$ cat src/rtl/spec_adder_ctrl.sv
// Block-speculative approximate adder sequencer.
// Speculates each block carry-in, optionally repairs carries until exact.
module spec_adder_ctrl #(
  parameter int WIDTH = 16,
  parameter int BLK = 4,
  parameter int NBLK = 4,
  localparam int PW = $clog2(NBLK)
) (
  input  logic             clk,
  input  logic             rst,
  input  logic             in_valid,
  output logic             in_ready,
  input  logic [WIDTH-1:0] a,
  input  logic [WIDTH-1:0] b,
  input  logic             cin,
  input  logic             exact_en,
  output logic             out_valid,
  input  logic             out_ready,
  output logic [WIDTH-1:0] sum,
  output logic             cout,
  output logic             err_det,
  output logic [PW-1:0]    fix_cycles,
  output logic [15:0]      err_count
);

  typedef enum logic [1:0] {
    IDLE,
    EVAL,
    DONE
  } state_t;

  state_t state;

  logic [WIDTH-1:0] a_q;
  logic [WIDTH-1:0] b_q;
  logic             exact_q;
  logic [NBLK-1:0]  c;
  logic [PW-1:0]    pass;
  logic             err_first;

  logic [NBLK-1:0]  co;
  logic [WIDTH-1:0] s_comb;
  logic [NBLK-1:0]  mism;
  logic [NBLK-1:0]  c_fix;
  logic [NBLK-1:0]  c_spec;
  logic             err_now;
  logic             settled;

  // Per-block sums from latched operands and current carry guesses
  always_comb begin
    co = '0;
    s_comb = '0;
    for (int i = 0; i < NBLK; i++) begin
      {co[i], s_comb[i*BLK +: BLK]} =
        {1'b0, a_q[i*BLK +: BLK]} +
        {1'b0, b_q[i*BLK +: BLK]} +
        {{BLK{1'b0}}, c[i]};
    end
  end

  // Carry mismatches and the repaired carry vector for the next pass
  always_comb begin
    mism = '0;
    c_fix = c;
    for (int i = 1; i < NBLK; i++) begin
      mism[i] = c[i] ^ co[i-1];
      c_fix[i] = co[i-1];
    end
  end

  // Initial guess: block carry-in = generate bit of previous block's MSB
  always_comb begin
    c_spec = '0;
    c_spec[0] = cin;
    for (int i = 1; i < NBLK; i++) begin
      c_spec[i] = a[BLK*i-1] & b[BLK*i-1];
    end
  end

  // First-pass error flag, captured live on pass 0
  always_comb begin
    err_now = (pass == '0) ? (|mism) : err_first;
    settled = !exact_q || (mism == '0);
  end

  // Sequencer with registered handshake and result outputs
  always_ff @(posedge clk or posedge rst) begin
    if (rst) begin
      state      <= IDLE;
      in_ready   <= 1'b1;
      out_valid  <= 1'b0;
      sum        <= '0;
      cout       <= 1'b0;
      err_det    <= 1'b0;
      fix_cycles <= '0;
      err_count  <= '0;
      a_q        <= '0;
      b_q        <= '0;
      exact_q    <= 1'b0;
      c          <= '0;
      pass       <= '0;
      err_first  <= 1'b0;
    end else begin
      unique case (state)
        IDLE: begin
          if (in_valid) begin
            a_q       <= a;
            b_q       <= b;
            exact_q   <= exact_en;
            c         <= c_spec;
            pass      <= '0;
            err_first <= 1'b0;
            in_ready  <= 1'b0;
            state     <= EVAL;
          end
        end
        EVAL: begin
          if (pass == '0) err_first <= |mism;
          if (settled) begin
            sum        <= s_comb;
            cout       <= co[NBLK-1];
            err_det    <= err_now;
            fix_cycles <= pass;
            out_valid  <= 1'b1;
            state      <= DONE;
            if (err_now && (err_count != 16'hFFFF))
              err_count <= err_count + 16'd1;
          end else begin
            c    <= c_fix;
            pass <= pass + 1'b1;
          end
        end
        DONE: begin
          if (out_ready) begin
            out_valid <= 1'b0;
            in_ready  <= 1'b1;
            state     <= IDLE;
          end
        end
        default: state <= IDLE;
      endcase
    end
  end

endmodule
$ cat config.mk
export PLATFORM = asap7
export DESIGN_NAME = spec_adder_ctrl
export DESIGN_NICKNAME = d
export VERILOG_FILES = /design/src/rtl/spec_adder_ctrl.sv
export SDC_FILE = /design/constraint.sdc
export NUM_CORES = 1
export LEC_CHECK = 0
export BUFFER_PORTS_ARGS = -buffer_cell BUFx2_ASAP7_75t_R
export CAP_MARGIN = 20
export CORE_UTILIZATION = 40
export CORNER = TC
export CTS_BUF_LIST = BUFx8_ASAP7_75t_R
export DETAILED_ROUTE_END_ITERATION = 12
export GPL_TIMING_DRIVEN = 0
export PLACE_DENSITY_LB_ADDON = 0.05
export SYNTH_ARGS = -nofsm -noshare
export SYNTH_HDL_FRONTEND = slang
export SYNTH_SLANG_ARGS = --single-unit
export TNS_END_PERCENT = 1
$ cat constraint.sdc
# times in ps, capacitances in fF
create_clock -name clk -period 550 [get_ports clk]
set_input_delay 27.5 -clock clk [delete_from_list [all_inputs] [get_ports clk]]
set_output_delay 27.5 -clock clk [all_outputs]
set_load 5 [all_outputs]
### Word-level counts from Yosys, hierarchy flattened

Cells that the tools add are included.

| operators by class | value |
|---|---|
| add/subtract/negate cells | 10 |
| equality and inequality tests | 7 |
| multiplexer cells | 18 |
| bitwise operators | 7 |
| reduce and logical (&&, ||, !) cells | 19 |

Operators with widths:

| operator | number |
|---|---|
| $add 4x4->5 | 4 |
| $add 5x1->5 | 4 |
| $reduce_and 3->1 | 6 |
| $add 16x1->16 const B | 1 |
| $ne 16x16->1 const B | 1 |
| $mux 2 | 5 |
| $mux 4 | 2 |
| $ne 2x2->1 const B | 4 |
| $pmux 4 s2 | 1 |
| $pmux 1 s2 | 3 |
| $pmux 2 s3 | 1 |
| $reduce_and 2->1 | 3 |
| $reduce_bool 2->1 | 3 |
| $mux 1 | 5 |
| $logic_not 2->1 | 2 |
| $logic_not 4->1 | 1 |
| $pmux 2 s2 | 1 |
| $and 1x1->1 | 3 |
| $reduce_or 3->1 | 1 |
| $xor 1x1->1 | 3 |
| $add 2x1->2 const B | 1 |
| $eq 2x1->1 const B | 1 |
| $eq 2x2->1 const B | 1 |
| $logic_and 1x1->1 | 1 |
| other kinds (3) | 3 |

| word-level totals | value |
|---|---|
| flip-flop bits (word level) | 80 |
| input bits | 38 |
| output and inout port bits | 38 |
| logic and storage cells | 76 |

### Logic depth before layout (Yosys ltp)

Gate-level depths: netlist of the first run.

| logic depth | value |
|---|---|
| depth after elaboration | 7 |
| depth in mapped cells | 12 |
| mapped depth without buffers | 12 |

### Worst setup path after synthesis of the first run

OpenSTA, ideal clock, no wires.

| timing path | value |
|---|---|
| path type | register -> register |
| start point | reg c[2] |
| end point | reg c[3] |
| setup time | 24.8 ps |
| arrival time | 374.3 ps |
| path slack | 150.9 ps |
| cell stages (with the launch flop) | 13 |
| cell sequence | DFFASRHQNx1 INVx1 FAx1 INVx1 FAx1 AO21x1 AO221x1 AO22x2 OAI21x1 OA21x2 INVx4 OA211x2 AOI21x1 |

| between the ends | value |
|---|---|
| word-level cells in the longest chain between the ends | 6 |
| elaborated cells on any way between the ends | 9 |
| classes of those cells | add/sub (1); eq/ne (1); mux (2); bitwise (2); reduce/logical (3) |

Ends and longest elaborated chain:

| item | line | RTL |
|---|---|---|
| from (decl) | 37 | `logic [NBLK-1:0] c;` |
| from (signal assigned) | 110 | `c <= c_spec;` |
| from (signal assigned) | 129 | `c <= c_fix;` |
| $add 5x1->5 | 56 | `{1'b0, b_q[i*BLK +: BLK]} +` |
| $xor 1x1->1 | 66 | `mism[i] = c[i] ^ co[i-1];` |
| $logic_not 4->1 | 83 | `settled = !exact_q \|\| (mism == '0);` |
| $logic_or 1x1->1 | 83 |  |
| $ne 2x2->1 (no source line) | - |  |
| $reduce_and 3->1 (no source line) | - |  |

Parallel ways exist; a longest one is shown, timed or not. The select of a mux whose other input is x is not followed.
A chain may end at the register's enable or synchronous reset.

### Final worst setup path of the first run

| timing path | value |
|---|---|
| start point | reg a_q[0] |
| end point | reg c[3] |

| between the ends | value |
|---|---|
| word-level cells in the longest chain between the ends | 7 |

Ends and longest elaborated chain:

| item | line | RTL |
|---|---|---|
| from (decl) | 34 | `logic [WIDTH-1:0] a_q;` |
| from (signal assigned) | 97 | `a_q <= '0;` |
| from (signal assigned) | 107 | `a_q <= a;` |
| $add 4x4->5 | 55 | `{1'b0, a_q[i*BLK +: BLK]} +` |
| $add 5x1->5 | 56 |  |
| $xor 1x1->1 | 66 |  |
| $logic_not 4->1 | 83 |  |
| $logic_or 1x1->1 | 83 |  |
| $ne 2x2->1 (no source line) | - |  |
| $reduce_and 3->1 (no source line) | - |  |

Every way passes these cells.

==> insert_results.sql, run 1 <==
INSERT INTO impl_metrics (metric_group, metric, value, unit) VALUES
('routing', 'route.final.wire_length', '1.28', 'mm'),
('timing', 'final_number_of_max_transition_violations', '0', ''),
('power_and_ir_drop', 'seqPwrFrac', '32.3', '%'),
('critical_path', 'setup.worst_path.class', 'flip-flop to flip-flop', ''),
('yosys', 'syn_inst', '420', ''),
('critical_path', 'cp-endpoint', 'c[3]', ''),
('power_and_ir_drop', 'combPwrFrac', '55.6', '%'),
('yosys', 'synthTopCellsByArea', 'DFFASRHQNx1_ASAP7_75t_R (49%), OA21x2_ASAP7_75t_R (7.9%), NAND2x1_ASAP7_75t_R (5.5%)', ''),
('critical_path', 'rr_endpoint', 'c[3]', ''),
('cts', 'ctsHtreeMaxLevel', '3', ''),
('worst_hold_path', 'hp-class', 'input port to asynchronous set/reset pin', ''),
('global_route', 'grt_start_max_net_pins', '42', ''),
('die', 'core', '151', 'sq um'),
('yosys', 'synth_seq_area_share', '48.7', '%'),
('critical_path', 'worst-r2r-cell-count', '12', ''),
('power_and_ir_drop', 'power.leakage', '0.0523', 'uW'),
('die', 'std_cell_rows', '45', ''),
('final_layout', 'postLayoutCoreUtil', '52.2', '%'),
('timing', 'setup_tns', '0', 'ps'),
('cts', 'numClockSinks', '80', ''),
('routing', 'detail_route.vias_per_cell', '6.05', ''),
('timing', 'fin_hold_ws', '0.278', 'ps'),
('final_layout', 'fraction_of_layout_instances_using_a_drive_strength_above_1', '37.3', '%'),
('timing', 'timing.max_slew.rel_slack', '60.6', '%'),
('yosys', 'synth_area_leader_cell', 'DFFASRHQNx1_ASAP7_75t_R', ''),
('critical_path', 'timing.critical_path.arrival', '473', 'ps'),
('routing', 'post_drt_wl_per_cell', '1.80', 'microns'),
('power_and_ir_drop', 'net-switching-power', '428', 'uW'),
('critical_path', 'timing.critical_path.slowest_stage_cell', 'DFFASRHQNx1_ASAP7_75t_R', ''),
('critical_path', 'critical-path-max-stage-delay', '64', 'ps'),
('critical_path', 'cp-startpoint', 'a_q[0]', ''),
('timing', 'rsz0062_at_grt', 'false', ''),
('critical_path', 'critical_path_cell_count', '12', ''),
('routing', 'detail_route.wirelength.m2', '518', 'microns'),
('critical_path', 'timing.reg2reg.setup_slack', '112', 'ps'),
('timing', 'skew', '3.45', 'ps'),
('flow_run', 'timing.max_cap.violations', '0', ''),
('power_and_ir_drop', 'power_frac_clock', '12.1', '%'),
('cts', 'cts-buffers-inserted', '9', ''),
('die', 'initial_util', '41.2', '%'),
('power_and_ir_drop', 'ir_worst_vdd', '2.58', 'mV'),
('global_route', 'grt_remaining_overflow', '0', ''),
('yosys', 'syn-mean-instance-area', '0.148', 'sq um'),
('die', 'dieWidth', '14.5', 'microns'),
('yosys', 'synth_cell_types', '34', ''),
('yosys', 'synth-seq-cells', '80', ''),
('routing', 'drt_iter0_drc', '57', ''),
('critical_path', 'critical_path.cell_chain', 'INVx1 -> FAx1 -> INVx1 -> FAx1 -> AO21x1 -> AO221x1 -> AO22x2 -> OAI21x1 -> OA21x2 -> INVx4 -> OA211x2 -> AOI21x1', ''),
('routing', 'dr_total_vias', '4322', ''),
('timing', 'timing_hold_violations_final', '0', ''),
('power_and_ir_drop', 'design_power_total', '1020', 'uW'),
('routing', 'dr.pass1.iters', '4', ''),
('critical_path', 'path_max_fanout', '10', ''),
('place', 'post-dp-hpwl', '947', 'microns'),
('die', 'die_h', '14.5', 'microns'),
('final_layout', 'nFillCells', '811', ''),
('routing', 'postRouteAntennaNets', '0', ''),
('die', 'boundaryPins', '76', ''),
('yosys', 'mappedNetlistArea', '62.2', 'sq um'),
('outcome', 'status', 'finished, final reports clean', ''),
('timing', 'finalSetupViolCount', '0', ''),
('power_and_ir_drop', 'power_density', '13000', 'mW/mm^2'),
('cts', 'cts_buffer_depth', '2', ''),
('cts', 'clk_root_buffer_cell', 'BUFx8_ASAP7_75t_R', ''),
('yosys', 'synth_top_area_share', '48.7', '%'),
('cts', 'cts_tree', 'built', ''),
('die', 'floorplan.die_area', '209', 'sq um'),
('final_layout', 'finalNonFillerCells', '714', ''),
('routing', 'dr_wl_m4', '85', 'microns'),
('timing', 'timing_worst_slew_pin_value', '126', 'ps'),
('critical_path', 'worstSetupEndpointType', 'flip-flop', '');
-- worst reg2reg max path: stages, from the launching register on --
cell	delay [ps]
DFFASRHQNx1_ASAP7_75t_R	64
INVx1_ASAP7_75t_R	22
FAx1_ASAP7_75t_R	22
INVx1_ASAP7_75t_R	17
FAx1_ASAP7_75t_R	39
AO21x1_ASAP7_75t_R	33
AO221x1_ASAP7_75t_R	28
AO22x2_ASAP7_75t_R	34
OAI21x1_ASAP7_75t_R	44
OA21x2_ASAP7_75t_R	50
INVx4_ASAP7_75t_R	15
OA211x2_ASAP7_75t_R	38
AOI21x1_ASAP7_75t_R	13
-- worst min-delay path by stage --
| stage | startpoint | endpoint | slack [ps] | depth (start not counted) |
|---|---|---|---|---|
| floorplan | out_ready | in_ready | 36 | 2 |
| global placement | b[9] | b_q[9] | 55 | 2 |
| detailed placement | b[8] | b_q[8] | 55 | 2 |
| CTS | rst | err_count[9] | 0.8 | 2 |
| global route | rst | err_count[10] | 0.8 | 2 |
| finish | rst | err_count[10] | 0.3 | 2 |
-- layer usage --
layer  global-route usage (%)  vias to the layer above
M7                          0                        -
M6                          0                        0
M1                          -                     1658
M5                       3.12                        0
M2                       17.5                     2429
M4                       2.11                       51
M3                       15.7                      184
-- final cells by class --
class	instances	area [sq um]	share of cell area [%]
sequential	80	30.3	38.5
multi-input combinational	241	26.8	34.0
timing repair buffer	110	8.38	10.6
tie	80	3.50	4.44
inverter	77	3.44	4.37
tap	90	2.62	3.33
clock buffer	10	1.75	2.22
buffer	21	1.69	2.15
clock inverter	5	0.292	0.370
-- kinds of logic (layout without fill, tap and decap cells) --
group	count (synthesis)	after routing	share of synthesized area (%)
other	1	80	0.0703
and+or+nand+nor	104	104	15.6
buffers and inverters	98	223	8.20
AOI/OAI and AO/OA	99	99	17.0
DFF	80	80	48.7
adders and majority gates	19	19	5.53
xor gates and xnor gates	19	19	4.90
-- stage by stage --
stage | cell area, sq um | worst slack [ps]
global route | 78.8 | 90.1
finish | 78.8 | 112
global placement | 73.8 | 109
floorplan | 65.7 | 151
CTS | 78.8 | 109
detailed placement | 74.3 | 105
-- Yosys cell counts --
library cell             number
NOR3x1_ASAP7_75t_R            2
OA21x2_ASAP7_75t_R           48
AOI22x1_ASAP7_75t_R           1
AO22x2_ASAP7_75t_R            1
NAND2x1_ASAP7_75t_R          39
OA22x2_ASAP7_75t_R            3
AO22x1_ASAP7_75t_R            1
INVx1_ASAP7_75t_R            76
BUFx2_ASAP7_75t_R            18
NOR2x1_ASAP7_75t_R            5
TIEHIx1_ASAP7_75t_R           1
OAI22x1_ASAP7_75t_R           1
AND5x1_ASAP7_75t_R            1
OR4x1_ASAP7_75t_R            10
AOI21x1_ASAP7_75t_R          14
AO21x1_ASAP7_75t_R           19
BUFx6f_ASAP7_75t_R            2
OAI21x1_ASAP7_75t_R           6
MAJx2_ASAP7_75t_R             6
OR3x1_ASAP7_75t_R             8
AND2x2_ASAP7_75t_R            5
OR5x1_ASAP7_75t_R             6
BUFx3_ASAP7_75t_R             1
AND3x1_ASAP7_75t_R           21
AO221x1_ASAP7_75t_R           3
XNOR2x2_ASAP7_75t_R          19
INVx4_ASAP7_75t_R             1
AND4x1_ASAP7_75t_R            3
FAx1_ASAP7_75t_R             13
OA211x2_ASAP7_75t_R           1
NAND3x1_ASAP7_75t_R           1
AO32x1_ASAP7_75t_R            1
OR2x2_ASAP7_75t_R             3
DFFASRHQNx1_ASAP7_75t_R      80
-- state kept, by name (all words and copies together), names as in the netlist, 2 cells and up --
register / count
a_q: 16
b_q: 16
c: 4
err_count: 16
fix_cycles: 2
pass: 2
state: 2
sum: 16
-- cell usage in the layout, fill, tap and decap left out, types with 2 or more instances in the layout --
cell / instances
TIEHIx1_ASAP7_75t_R: 80
NOR3x1_ASAP7_75t_R: 2
AO221x1_ASAP7_75t_R: 3
BUFx2_ASAP7_75t_R: 127
OA22x2_ASAP7_75t_R: 3
AND4x1_ASAP7_75t_R: 3
AOI21x1_ASAP7_75t_R: 14
INVx2_ASAP7_75t_R: 3
OR4x1_ASAP7_75t_R: 10
INVx3_ASAP7_75t_R: 2
OR2x2_ASAP7_75t_R: 3
MAJx2_ASAP7_75t_R: 6
BUFx8_ASAP7_75t_R: 10
OR5x1_ASAP7_75t_R: 6
FAx1_ASAP7_75t_R: 13
NOR2x1_ASAP7_75t_R: 5
BUFx6f_ASAP7_75t_R: 2
AND3x1_ASAP7_75t_R: 21
OR3x1_ASAP7_75t_R: 8
OA21x2_ASAP7_75t_R: 48
AO21x1_ASAP7_75t_R: 19
DFFASRHQNx1_ASAP7_75t_R: 80
INVx1_ASAP7_75t_R: 76
NAND2x1_ASAP7_75t_R: 39
XNOR2x2_ASAP7_75t_R: 19
AND2x2_ASAP7_75t_R: 5
OAI21x1_ASAP7_75t_R: 6
-- timing repair --
item                                    in CTS  in global routing
hold buffers                                34                  0
endpoints found under the hold margin       35                  0
endpoints found under the setup margin       0                  0
resized for setup                            0                  0
-- power by group through the flow --
stage,Combinational (uW),Sequential [uW],Clock (uW)
after detailed placement,568,335,0
final,568,331,124
after floorplan,479,328,0
after CTS,574,331,127
after global routing,598,337,132
after global placement,564,335,0
Power figures use the tool's default switching activity.
==> run 2: changes to the inputs <==
- ABC_AREA: not set -> 1
- clock period: 550 -> 420 ps (I/O delays scaled with it)
==> insert_results.sql, run 2 <==
INSERT INTO impl_metrics (metric_group, metric, value, unit) VALUES
('power_and_ir_drop', 'switching_share', '45.5', '%'),
('yosys', 'yosysMostFrequentCell', 'INVx1_ASAP7_75t_R', ''),
('final_layout', 'final_cell_mix', 'BUFx2_ASAP7_75t_R (120), DFFASRHQNx1_ASAP7_75t_R (80), TIEHIx1_ASAP7_75t_R (80)', ''),
('power_and_ir_drop', 'net-switching-power', '660', 'uW'),
('power_and_ir_drop', 'power_frac_clock', '11.7', '%'),
('die', 'core', '162', 'sq um'),
('cts', 'insertion_delay', '54', 'ps'),
('power_and_ir_drop', 'p_int', '790', 'uW'),
('outcome', 'status', 'finished, final reports clean', ''),
('final_layout', 'nFillCells', '902', ''),
('final_layout', 'layout-area-overhead-vs-synth', '27.5', '%'),
('power_and_ir_drop', 'power.leakage', '0.0562', 'uW'),
('critical_path', 'worstSetupEndpointType', 'flip-flop', ''),
('critical_path', 'critical_path.cell_chain', 'INVx2 -> FAx1 -> INVx1 -> FAx1 -> BUFx3 -> NOR2x1 -> NOR2x1 -> AOI21x1 -> XOR2x2 -> NAND3x2 -> AOI21x1 -> BUFx3 -> BUFx10 -> NAND3x1 -> NAND2x2', ''),
('die', 'floorplan.die_area', '221', 'sq um'),
('timing', 'final.period_utilization', '95.9', '%'),
('timing', 'setup_tns', '0', 'ps'),
('die', 'boundaryPins', '76', ''),
('timing', 'fin_crit', '403', 'ps'),
('yosys', 'synth_seq_area_share', '45.7', '%'),
('global_route', 'grt_remaining_overflow', '0', ''),
('routing', 'drt_iter0_drc', '83', ''),
('yosys', 'netlist_top_cells_count', 'INVx1_ASAP7_75t_R (82), DFFASRHQNx1_ASAP7_75t_R (80), NOR2x1_ASAP7_75t_R (78)', ''),
('critical_path', 'timing.critical_path.arrival', '439', 'ps'),
('critical_path', 'path_max_fanout', '10', ''),
('yosys', 'synth_cell_types', '28', ''),
('place', 'port-buffer-count', '75', ''),
('cts', 'cts_buffer_depth', '2', ''),
('cts', 'ctsHtreeMaxLevel', '3', ''),
('routing', 'route.final.wire_length', '1.28', 'mm'),
('cts', 'clk_transition_reported_paths', '17', 'ps'),
('yosys', 'synth_area_leader_cell', 'DFFASRHQNx1_ASAP7_75t_R', ''),
('routing', 'dr_total_vias', '4421', ''),
('final_layout', 'multi_input_comb_area', '30.1', 'sq um'),
('global_route', 'first_global_vias', '4326', ''),
('die', 'die_h', '14.9', 'microns'),
('die', 'dieWidth', '14.9', 'microns'),
('final_layout', 'num-nets-final', '722', ''),
('flow_run', 'timing.max_cap.violations', '0', ''),
('critical_path', 'crit_path_launch_type', 'flip-flop', ''),
('final_layout', 'fraction_of_layout_instances_using_a_drive_strength_above_1', '30.2', '%'),
('place', 'routabilityCongestion', '0.549', ''),
('timing', 'timing_worst_slew_pin_value', '72.0', 'ps'),
('global_route', 'global_route.usage.total', '7.49', '%'),
('die', 'initial_util', '40.8', '%'),
('power_and_ir_drop', 'power_density', '17200', 'mW/mm^2'),
('yosys', 'synthTopCellsByArea', 'DFFASRHQNx1_ASAP7_75t_R (46%), NOR2x1_ASAP7_75t_R (10%), AO21x1_ASAP7_75t_R (8.0%)', ''),
('timing', 'timing_hold_violations_final', '0', ''),
('yosys', 'synth_top_area_share', '45.7', '%'),
('global_route', 'grt_start_max_net_pins', '38', ''),
('timing', 'rsz0062_at_grt', 'true', ''),
('cts', 'clk_root_buffer_cell', 'BUFx8_ASAP7_75t_R', ''),
('critical_path', 'cpLargestDelayFamily', 'buffers and inverters', ''),
('yosys', 'synth-seq-cells', '80', ''),
('final_layout', 'antenna_cells', '0', ''),
('critical_path', 'timing.critical_path.slowest_stage_cell', 'DFFASRHQNx1_ASAP7_75t_R', ''),
('routing', 'postRouteAntennaNets', '0', ''),
('timing', 'final_number_of_max_transition_violations', '0', ''),
('timing', 'finalSetupViolCount', '0', ''),
('critical_path', 'sum_of_buffers_and_inverters_on_the_critical_path', '5', ''),
('timing', 'skew', '3.53', 'ps'),
('yosys', 'ys_warn_count', '1', ''),
('worst_hold_path', 'hp-class', 'input port to flip-flop', ''),
('power_and_ir_drop', 'seqPwrFrac', '28.3', '%'),
('critical_path', 'worst_ep_required_time', '456', 'ps'),
('yosys', 'mappedNetlistArea', '66.3', 'sq um'),
('die', 'std_cell_rows', '47', ''),
('place', 'post-dp-hpwl', '974', 'microns'),
('timing', 'timing.max_slew.rel_slack', '77.5', '%'),
('yosys', 'ys_async_sr_fraction', '100', '%'),
('yosys', 'syn-mean-instance-area', '0.145', 'sq um'),
('routing', 'drc', '0', ''),
('final_layout', 'final_common_cell', 'BUFx2_ASAP7_75t_R', ''),
('yosys', 'syn_inst', '458', ''),
('global_route', 'grt_first_pass_wirelength', '2.12', 'mm'),
('cts', 'cts-buffers-inserted', '9', ''),
('power_and_ir_drop', 'combPwrFrac', '60.0', '%'),
('routing', 'dr.pass1.iters', '3', ''),
('routing', 'post_drt_wl_per_cell', '1.66', 'microns'),
('cts', 'numClockSinks', '80', ''),
('power_and_ir_drop', 'design_power_total', '1450', 'uW'),
('routing', 'detail_route.vias_per_cell', '5.75', ''),
('final_layout', 'layout.area.seq', '30.3', 'sq um'),
('critical_path', 'setup.worst_path.class', 'flip-flop to flip-flop', ''),
('cts', 'cts_tree', 'built', ''),
('power_and_ir_drop', 'ir_worst_vdd', '3.71', 'mV'),
('critical_path', 'critical-path-max-stage-delay', '65', 'ps'),
('timing', 'maxClockFrequency', '2.48', 'GHz'),
('yosys', 'postSynth.topFlopCell', 'DFFASRHQNx1_ASAP7_75t_R', '');
[run 2: logic make-up after synthesis]
group | synth area share [%]
xor gates and xnor gates | 4.11
DFF | 45.7
buffers and inverters | 8.97
other | 0.0660
and+or+nand+nor | 22.9
adders and majority gates | 4.00
AOI/OAI and AO/OA | 14.2
[run 2: layer usage]
layer	track usage, %	up-vias	wire [microns]	part of all wire, %
M7	0	-	0	0
M6	0	0	0	0
M5	2.40	0	47	3.7
M3	15.2	179	635	50
M4	2.47	45	86	6.7
M2	16.5	2487	507	40
M1	-	1710	-	-
[run 2: repair_timing]
item,in CTS,in global routing
gates resized for setup,1,5
pin swaps,5,6
hold buffers,37,0
gates cloned,0,0
endpoints found under the setup margin,32,26
setup buffers,7,3
endpoints found under the hold margin,48,0
[run 2: power by group through the flow]
stage          Sequential [uW]  Clock (uW)  Combinational, uW
2_1_floorplan              410           0                709
3_3_place_gp               417           0                821
3_5_place_dp               417           0                828
4_1_cts                    411         173                851
5_1_grt                    417         180                914
6_report                   411         170                870
[run 2: worst paths after layout]
kind | from | to | slack, ps | cells past startpoint
worst max-delay path | a_q[0] | err_count[1] | 17 | 15
worst min-delay path | b[0] | b_q[0] | 3 | 3
worst max register to register | a_q[0] | err_count[1] | 17 | 15
worst min register to register | out_valid | out_valid | 57 | 1
max in group asynchronous | rst | b_q[7] | 318 | 6
min in group asynchronous | rst | err_count[3] | 7 | 4
[run 2: metrics by stage]
step / util [%] / cell area [sq um] / std cells / setup WS (ps) / hold slack [ps]
2_1_floorplan: - / 69.8 / 537 / 7.53 / 28.9
3_3_place_gp: 48.0 / 78.0 / 706 / -33.6 / 45.6
3_5_place_dp: 48.4 / 78.6 / 708 / -35.6 / 33.4
4_1_cts: 51.7 / 84.0 / 766 / -2.75 / 1.85
5_1_grt: 52.0 / 84.5 / 769 / -1.52 / 0.235
6_report: 52.0 / 84.5 / 769 / 17.1 / 3.24
[run 2: layout make-up]
type | instances | share of cell area (%)
well taps | 94 | 3.24
multi-input cells | 272 | 35.6
flip-flops and latches | 80 | 35.9
tie cells | 80 | 4.14
clock inverters | 4 | 0.293
repair buffers | 124 | 11.5
plain buffers | 17 | 2.38
clock buffers | 11 | 2.28
inverters | 87 | 4.69
[run 2: worst min-delay path, stage by stage]
cell and delay (ps):
BUFx2_ASAP7_75t_R 15, BUFx2_ASAP7_75t_R 17, AO21x1_ASAP7_75t_R 20
